[src/rtl/serial_addsub.sv]
// Digit-serial two's-complement adder/subtractor.
// Processes DIGIT bits per clock, least significant digit first, so a full
// WIDTH-bit operation takes WIDTH/DIGIT cycles followed by a one-cycle done.
module serial_addsub #(
    parameter int WIDTH = 32,
    parameter int DIGIT = 4
) (
    input  logic             clk,
    input  logic             reset,
    input  logic             start,
    input  logic             sub,
    input  logic [WIDTH-1:0] a,
    input  logic [WIDTH-1:0] b,
    output logic             busy,
    output logic             done,
    output logic [WIDTH-1:0] result,
    output logic             c_out,
    output logic             overflow,
    output logic             zero
);

    localparam int K     = WIDTH / DIGIT;
    localparam int CNT_W = (K > 1) ? $clog2(K) : 1;
    localparam logic [CNT_W-1:0] LAST_DIGIT = CNT_W'(K - 1);
    localparam logic [WIDTH-1:0] DIGIT_MASK = WIDTH'({DIGIT{1'b1}});

    typedef enum logic [1:0] {IDLE, RUN, DONE} state_t;

    state_t            state, state_nxt;
    logic              take;
    logic              last;

    // Operands captured at the accepted start; the inputs are free afterwards.
    logic [WIDTH-1:0]  a_p0;
    logic [WIDTH-1:0]  b_p0;
    logic              sub_p0;

    // Running state of the serial computation.
    logic [CNT_W-1:0]  cnt_p0;
    logic              carry_p0;

    logic [31:0]       base;
    logic [DIGIT-1:0]  a_dig;
    logic [DIGIT-1:0]  bx_dig;
    logic [DIGIT-1:0]  s_dig;
    logic              c_dig;
    logic              c_msb_in;
    logic [WIDTH-1:0]  res_nxt;

    // One digit of a + (b ^ mask) + cin; returns {carry_out, sum}.
    function automatic logic [DIGIT:0] digit_add(
        input logic [DIGIT-1:0] x,
        input logic [DIGIT-1:0] y,
        input logic             cin
    );
        return {1'b0, x} + {1'b0, y} + {{DIGIT{1'b0}}, cin};
    endfunction

    // Signed overflow: the carry into the MSB differs from the carry out of it.
    function automatic logic signed_ovf(
        input logic msb_x,
        input logic msb_y,
        input logic msb_s,
        input logic cout
    );
        return (msb_x ^ msb_y ^ msb_s) ^ cout;
    endfunction

    // State register; reset abandons any operation in flight.
    always_ff @(posedge clk) begin
        if (reset) state <= IDLE;
        else       state <= state_nxt;
    end

    // Next-state logic and handshake outputs.
    always_comb begin
        state_nxt = state;
        busy      = 1'b0;
        done      = 1'b0;
        take      = 1'b0;
        unique case (state)
            IDLE: begin
                if (start) begin
                    take      = 1'b1;
                    state_nxt = RUN;
                end
            end
            RUN: begin
                busy = 1'b1;
                if (cnt_p0 == LAST_DIGIT) state_nxt = DONE;
            end
            DONE: begin
                done = 1'b1;
                if (start) begin
                    take      = 1'b1;
                    state_nxt = RUN;
                end else begin
                    state_nxt = IDLE;
                end
            end
            default: state_nxt = IDLE;
        endcase
    end

    // Digit datapath: select digit i, add, and splice the sum back into result.
    always_comb begin
        base     = 32'(cnt_p0) * 32'(DIGIT);
        a_dig    = DIGIT'(a_p0 >> base);
        bx_dig   = DIGIT'(b_p0 >> base) ^ {DIGIT{sub_p0}};
        {c_dig, s_dig} = digit_add(a_dig, bx_dig, carry_p0);
        c_msb_in = s_dig[DIGIT-1] ^ a_dig[DIGIT-1] ^ bx_dig[DIGIT-1];
        res_nxt  = (result & ~(DIGIT_MASK << base)) | (WIDTH'(s_dig) << base);
        last     = (cnt_p0 == LAST_DIGIT);
    end

    // Operand capture; no reset needed since these are only read during RUN.
    always_ff @(posedge clk) begin
        if (take) begin
            a_p0   <= a;
            b_p0   <= b;
            sub_p0 <= sub;
        end
    end

    // Digit counter, carry chain, result and flags.
    always_ff @(posedge clk) begin
        if (reset) begin
            cnt_p0   <= '0;
            carry_p0 <= 1'b0;
            result   <= '0;
            c_out    <= 1'b0;
            overflow <= 1'b0;
            zero     <= 1'b0;
        end else if (take) begin
            cnt_p0   <= '0;
            carry_p0 <= sub;
        end else if (busy) begin
            cnt_p0   <= cnt_p0 + CNT_W'(1);
            carry_p0 <= c_dig;
            result   <= res_nxt;
            if (last) begin
                c_out    <= c_dig;
                overflow <= signed_ovf(a_dig[DIGIT-1], bx_dig[DIGIT-1],
                                       s_dig[DIGIT-1], c_dig);
                zero     <= (res_nxt == '0);
            end
        end
    end

    // Kept for readability of waveforms: carry into the MSB on the last digit.
    logic unused_c_msb_in;
    assign unused_c_msb_in = c_msb_in;

endmodule

[config.mk]
export PLATFORM = ihp-sg13g2
export DESIGN_NAME = serial_addsub
export DESIGN_NICKNAME = d
export VERILOG_FILES = /design/src/rtl/serial_addsub.sv
export SDC_FILE = /design/constraint.sdc
export NUM_CORES = 1
export LEC_CHECK = 0
export CAP_MARGIN = 20
export CORE_ASPECT_RATIO = 1.2
export CORE_MARGIN = 20
export CORE_UTILIZATION = 40
export CTS_CLUSTER_DIAMETER = 30
export CTS_CLUSTER_SIZE = 8
export DETAILED_ROUTE_END_ITERATION = 8
export DONT_BUFFER_PORTS = 1
export GPL_ROUTABILITY_DRIVEN = 0
export GPL_TIMING_DRIVEN = 0
export SKIP_CTS_REPAIR_TIMING = 1
export SLEW_MARGIN = 5
export SYNTH_ARGS = -nofsm -noshare
export SYNTH_HDL_FRONTEND = slang
export SYNTH_SLANG_ARGS = --single-unit
[constraint.sdc]
create_clock -name clk -period 2.24 [get_ports clk]
set_clock_uncertainty 0.15 [all_clocks]
set_input_delay 0.56 -clock clk [delete_from_list [all_inputs] [get_ports clk]]
set_output_delay 0.56 -clock clk [all_outputs]
set_load 0.02 [all_outputs]
==> results of run 1 <==
## through the flow
stage	area [sq um]	utilization, %	setup slack [ps]
floorplan	10600	-	325
global placement	10600	44.6	-186
detailed placement	10800	45.3	-743
CTS	11600	48.6	-768
global route	11800	49.4	-95.6
finish	11800	49.4	22.3
## per-layer routing
layer,track usage (%),wire (um),up-vias
Metal5,0,0,-
Metal4,0.127,790,0
Metal3,11.4,9300,112
Metal2,18.1,10900,1772
Metal1,-,-,2050
## path summary, 6_finish.rpt
kind / startpoint / endpoint / slack [ps] / cells after the start
worst max-delay path: cnt_p0[2] / zero / 20 / 15
worst min-delay path: a_p0[8] / a_p0[8] / 160 / 2
worst max register to register: cnt_p0[2] / zero / 20 / 15
worst min register to register: a_p0[8] / a_p0[8] / 160 / 2
## worst min-delay path: cells and delay by family (launching register included)
family | cells | cell delay, ps
AO/OA/AOI/OAI | 1 | 60
flip-flops | 1 | 170
buffers and inverters | 1 | 50
## area by class of cell
class,instances,area share [%]
buffer,29,3.30
inverter,15,0.726
sequential,106,44.2
tie,106,6.55
timing repair buffer,33,2.86
clock inverter,6,0.278
multi-input combinational,347,35.7
clock buffer,17,6.38
## power by group through the flow
stage	Sequential [mW]	Clock, mW	Combinational [mW]
after global placement	2.87	0	0.599
after detailed placement	2.88	0	0.637
final	2.85	1.62	0.747
after global routing	2.87	1.72	0.816
after floorplan	2.85	0	0.470
after CTS	2.86	1.65	0.640
## kinds of logic after synthesis
| family | after synthesis | share of synthesized area, % |
|---|---|---|
| xor+xnor | 12 | 1.77 |
| buf+inv | 44 | 4.79 |
| flops | 106 | 52.7 |
| other cells | 1 | 0.0737 |
| simple gates | 189 | 16.5 |
| mux | 84 | 17.9 |
| compound gates | 62 | 6.24 |
## flip-flops by register name, summed over array words and instances (netlist names)
register  cells
sub_p0        1
b_p0         32
a_p0         32
carry_p0      1
state         2
cnt_p0        3
c_out         1
zero          1
overflow      1
result       32
## cells in the mapped netlist (4+ instances only)
library cell | n | area (sq um)
or2_1 | 6 | 54.4
or3_1 | 4 | 50.8
nand3_1 | 4 | 36.3
buf_4 | 4 | 58.1
a21o_1 | 4 | 50.8
xnor2_1 | 11 | 160
inv_1 | 14 | 76.2
nand2_1 | 29 | 210
dfrbpq_1 | 106 | 5190
buf_1 | 19 | 138
a21oi_1 | 22 | 200
a22oi_1 | 6 | 65.1
mux2_1 | 71 | 1290
nor2b_1 | 7 | 63.5
nand2b_1 | 6 | 54.4
and2_1 | 5 | 45.4
a221oi_1 | 4 | 58.1
nor2_1 | 78 | 566
nor2_2 | 4 | 43.5
mux4_1 | 12 | 457
o21ai_1 | 25 | 227
nand3b_1 | 4 | 50.8
nor4_1 | 6 | 65.3
nor3_1 | 23 | 209
==> qor.csv, run 1 <==
metric,value,unit
DRT Wirelength,21000,um
core area,23800,sq um
H-tree depth,4,
critical path buffer and inverter count,7,
Pleak,823,nW
Crit Path Max Fanout,8,
clk sinks,106,
vias,3934,
Die X,183,um
PwrDens,444,nW/um^2
CP peak stage delay,210,ps
largest net degree at the start of global routing,17,
ant diodes,0,
Reg power frac,54.7,%
CTS tree,built,
sw frac,19.1,%
maximum VDD drop,9.70,mV
Routed Antenna Nets,0,
final setup TNS,0,ps
drt pass-1 iters,4,
Final Total Pwr,5.22,mW
internal power,4.22,mW
top-level port count,105,
Slew Limit Headroom,83.2,%
max-fanout violation count,1,
share of cells above drive strength 1,8.65,%
actual slew at the worst max-slew pin,422,ps
IO Port Bufs,0,
Initial DRC Count,215,
Clock transition at path regs,30,ps
"Top FF cell, synth",dfrbpq_1,
FILL cells,1343,
combinational share of power,14.3,%
Yosys reg bits,106,
Routed WL per cell,31.9,um
post-DR vias/cell,5.97,
P_sw,999,uW
outcome,"finished, violations left",
Tot GR Track Use,7.24,%
Worst setup EP type,flop,
Die ar.,38800,sq um
Worst path slowest cell,dfrbpq_2,
hold crit path type,flop to flop,
endpoints failing hold,0,
final setup violation count,0,
Nets,723,
Final Non-Filler Cells,659,
vias in the first global route,3965,
crit path launch type,flop,
cell row count,44,
area occupied by multi-input gates,4200,sq um
Mean Syn Cell Area,19.8,sq um
max_cap viols,0,
Cells after DPL,626,
Initial Util,41.4,%
CP most frequent cell,buf_8,
flip-flop and latch area,5190,sq um
post-synthesis cell type count,39,
failing checks,max-fanout violations,
Well Taps,0,
Clock power frac,31.0,%
worst path cell trace,"buf_8, buf_8, buf_16, buf_4, nor2_2, a221oi_1, buf_2, nand3b_1, a22oi_1, a221oi_1, buf_2, xnor2_1, buf_8, nor4_2, a21o_1",
Final min period,2220,ps
gr ovfl total,0,
cts bufs inserted,17,
first-pass GRT wire length,30600,um
Max Buffers Root-to-Sink,2,
clock latency on the worst-skew pair,310,ps
Slew Limit Fails,0,
"commonest non-fill, non-tap cell in the layout",tiehi,
DIE HEIGHT,212,um
Syn. warnings,1,
initial antenna violation count,0,
family with the most delay on the worst path,buffers and inverters,
Setup CP Type,flop to flop,
hold_ws,162,ps
period utilization,99.0,%
worst path arrival time,2260,ps
fmax,451,MHz
Post-Synthesis Cell Area,9850,sq um
sequential area share after synthesis,52.7,%
area delta synth->final,19.3,%
synthesized netlist cell count,498,
most frequent cells in the layout,"106 x tiehi, 105 x dfrbpq_1, 78 x nor2_1, 71 x mux2_1, 40 x buf_1",
worst endpoint required time,2280,ps
DPL Wire Length,16900,um
drt drc,0,
CTS root buf,buf_8,
Power figures use the tool's default switching activity.
==> inputs of run 2 (changes only) <==
--- a/config.mk
+++ b/config.mk
@@ -15,6 +15,7 @@
 export DONT_BUFFER_PORTS = 1
 export GPL_ROUTABILITY_DRIVEN = 0
 export GPL_TIMING_DRIVEN = 0
+export RECOVER_POWER = 50
 export SKIP_CTS_REPAIR_TIMING = 1
 export SLEW_MARGIN = 5
 export SYNTH_ARGS = -nofsm -noshare
==> constraint.sdc (replaced) <==
create_clock -name clk -period 2.24 [get_ports clk]
set_clock_uncertainty 0.15 [all_clocks]
set_input_delay 0.112 -clock clk [delete_from_list [all_inputs] [get_ports clk]]
set_output_delay 0.112 -clock clk [all_outputs]
set_load 0.02 [all_outputs]
==> run 2 against run 1 <==
The run ends with max-fanout violations, negative setup slack unresolved. First-iteration DRC count grew 2.8%. Clock power is essentially flat. Register-to-register slack worse by 40 ps. Final cell count increased by 10%. Die area stayed put. Sequential cell count stayed put. Cell area rose by 9.2%. Non-clock buffer count increased by 66. Power grew 1.6%. Routed wire length is 4.4% higher. Sequential power hardly changed. Setup slack lost 43 ps. Critical path type unchanged.
==> qor.csv, run 2 (synthesis gave the netlist of run 1 again) <==
metric,value,unit,change
P_sw,1.02,mW,was 999 uW
Routed Antenna Nets,0,,unchanged
worst path cell trace,"buf_8, buf_8, buf_16, buf_4, nor2_2, a221oi_1, buf_2, nand3b_1, a22oi_1, a221oi_1, buf_2, xnor2_1, buf_8, nor4_2, a21o_1",,unchanged
drt pass-1 iters,4,,unchanged
Well Taps,0,,unchanged
internal power,4.28,mW,was 4.22 mW
CP most frequent cell,buf_8,,unchanged
Slew Limit Fails,0,,unchanged
failing checks,"max-fanout violations, negative setup slack",,was max-fanout violations
first-pass GRT wire length,30600,um,unchanged
crit path launch type,flop,,unchanged
area delta synth->final,30.2,%,was 19.3%
hold_sp,start,,was a_p0[8]
combinational share of power,15.7,%,was 14.3%
final setup violation count,1,,was 0
Die ar.,38800,sq um,unchanged
Setup CP Type,flop to flop,,unchanged
cell row count,44,,unchanged
flip-flop and latch area,5190,sq um,unchanged
Slew Limit Headroom,84.3,%,was 83.2%
DIE HEIGHT,212,um,unchanged
Final Non-Filler Cells,725,,was 659
Cells after DPL,626,,unchanged
share of cells above drive strength 1,7.86,%,was 8.65%
actual slew at the worst max-slew pin,393,ps,was 422 ps
period utilization,101,%,was 99.0%
ant diodes,0,,unchanged
max-fanout violation count,1,,unchanged
design area,12800,sq um,was 11800 sq um
Tot GR Track Use,7.24,%,unchanged
max_cap viols,0,,unchanged
Initial Util,41.4,%,unchanged
outcome,"finished, violations left",,unchanged
worst path arrival time,2300,ps,was 2260 ps
clock latency on the worst-skew pair,310,ps,about the same
biggest regs,"a_p0 (32), b_p0 (32), result (32)",,unchanged
Final min period,2260,ps,was 2220 ps
R2R depth,15,,unchanged
largest net degree at the start of global routing,17,,unchanged
CTS tree,built,,unchanged
core area,23800,sq um,unchanged
fmax,442,MHz,was 451 MHz
vias,4206,,was 3934
DRT Wirelength,21900,um,was 21000 um
Clock power frac,30.5,%,was 31.0%
maximum VDD drop,9.75,mV,was 9.70 mV
flop-to-flop setup slack,-20,ps,was 20 ps
Worst path slowest cell,dfrbpq_2,,unchanged
FILL cells,1267,,was 1343
Hold Path End,state[0],,was a_p0[8]
Placed Area,10800,sq um,unchanged
Routed WL per cell,30.3,um,was 31.9 um
Crit Path Max Fanout,8,,unchanged
PwrDens,413,nW/um^2,was 444 nW/um^2
clk sinks,106,,unchanged
CP peak stage delay,210,ps,about the same
gr ovfl total,0,,unchanged
setup ws final,-20.2,ps,was 22.3 ps
DPL Wire Length,16900,um,unchanged
hold crit path type,input pin to flop,,was flop to flop
Reg power frac,53.8,%,was 54.7%
Clock transition at path regs,30,ps,about the same
worst r2r dst,zero,,unchanged
Max Buffers Root-to-Sink,2,,unchanged
post-DR vias/cell,5.80,,was 5.97
top-level port count,105,,unchanged
hold depth,5,,was 2
Initial DRC Count,221,,was 215
IO Port Bufs,0,,unchanged
Die X,183,um,unchanged
drt drc,0,,unchanged
worst endpoint required time,2280,ps,about the same
sw frac,19.3,%,was 19.1%
Pleak,779,nW,was 823 nW
cts bufs inserted,17,,unchanged
Reg-to-Reg Start,cnt_p0[2],,unchanged
area occupied by multi-input gates,4200,sq um,unchanged
final setup TNS,-20.2,ps,was 0 ps
most frequent cells in the layout,"106 x tiehi, 105 x dfrbpq_1, 78 x nor2_1, 71 x mux2_1, 66 x dlygate4sd3_1",,"was 106 x tiehi, 105 x dfrbpq_1, 78 x nor2_1, 71 x mux2_1, 40 x buf_1"
vias in the first global route,3965,,unchanged
CTS root buf,buf_8,,unchanged
Worst setup EP type,flop,,unchanged
H-tree depth,4,,unchanged
"commonest non-fill, non-tap cell in the layout",tiehi,,unchanged
initial antenna violation count,0,,unchanged
endpoints failing hold,0,,unchanged
Nets,789,,was 723
## run 2: changes by cell type in the layout (fill, tap and decap cells not counted), sizes merged
cell,before,now
dlygate4sd3,0,66
## run 2: per-layer routing
metal	global-route usage, %	routed length (um)
Metal5	0	0
Metal4	0.127	580
Metal3	11.4	9530
Metal2	18.1	11800
## run 2: how the worst max path moves through the flow
stage                    from   end  depth (start not counted)
detailed placement  cnt_p0[2]  zero                         13
global placement    cnt_p0[1]  zero                         12
global route        cnt_p0[2]  zero                         15
finish              cnt_p0[2]  zero                         15
floorplan           cnt_p0[1]  zero                         12
CTS                 cnt_p0[2]  zero                         13
## run 2: critical path, delay by kind of cell (launching register included)
family          cells  cell delay [ps]
xor+xnor            1              110
simple gates        3              310
buf+inv             7              790
compound gates      4              580
flops               1              210
## run 2: metrics by stage
step	power [mW]	util [%]	worst slack, ps	hold WS (ps)
6_report	5.30	53.9	-20.2	86.1
3_5_place_dp	3.52	45.3	-743	65.8
2_1_floorplan	3.32	-	325	57.6
5_1_grt	5.49	53.9	-94.2	84.0
4_1_cts	5.15	48.6	-768	-246
3_3_place_gp	3.47	44.6	-186	63.3
## run 2: power by group through the flow
stage	clock network, mW	registers [mW]	logic, mW
2_1_floorplan	0	2.85	0.470
3_3_place_gp	0	2.87	0.599
3_5_place_dp	0	2.88	0.637
4_1_cts	1.65	2.86	0.640
5_1_grt	1.72	2.87	0.896
6_report	1.62	2.85	0.830
## run 2: cell type report
class                   instances  share of cell area, %
clock inverters                 6                  0.255
clock buffers                  17                   5.84
inverters                      15                  0.665
repair buffers                 99                   11.0
multi-input cells             347                   32.7
plain buffers                  29                   3.03
tie cells                     106                   6.00
flip-flops and latches        106                   40.5
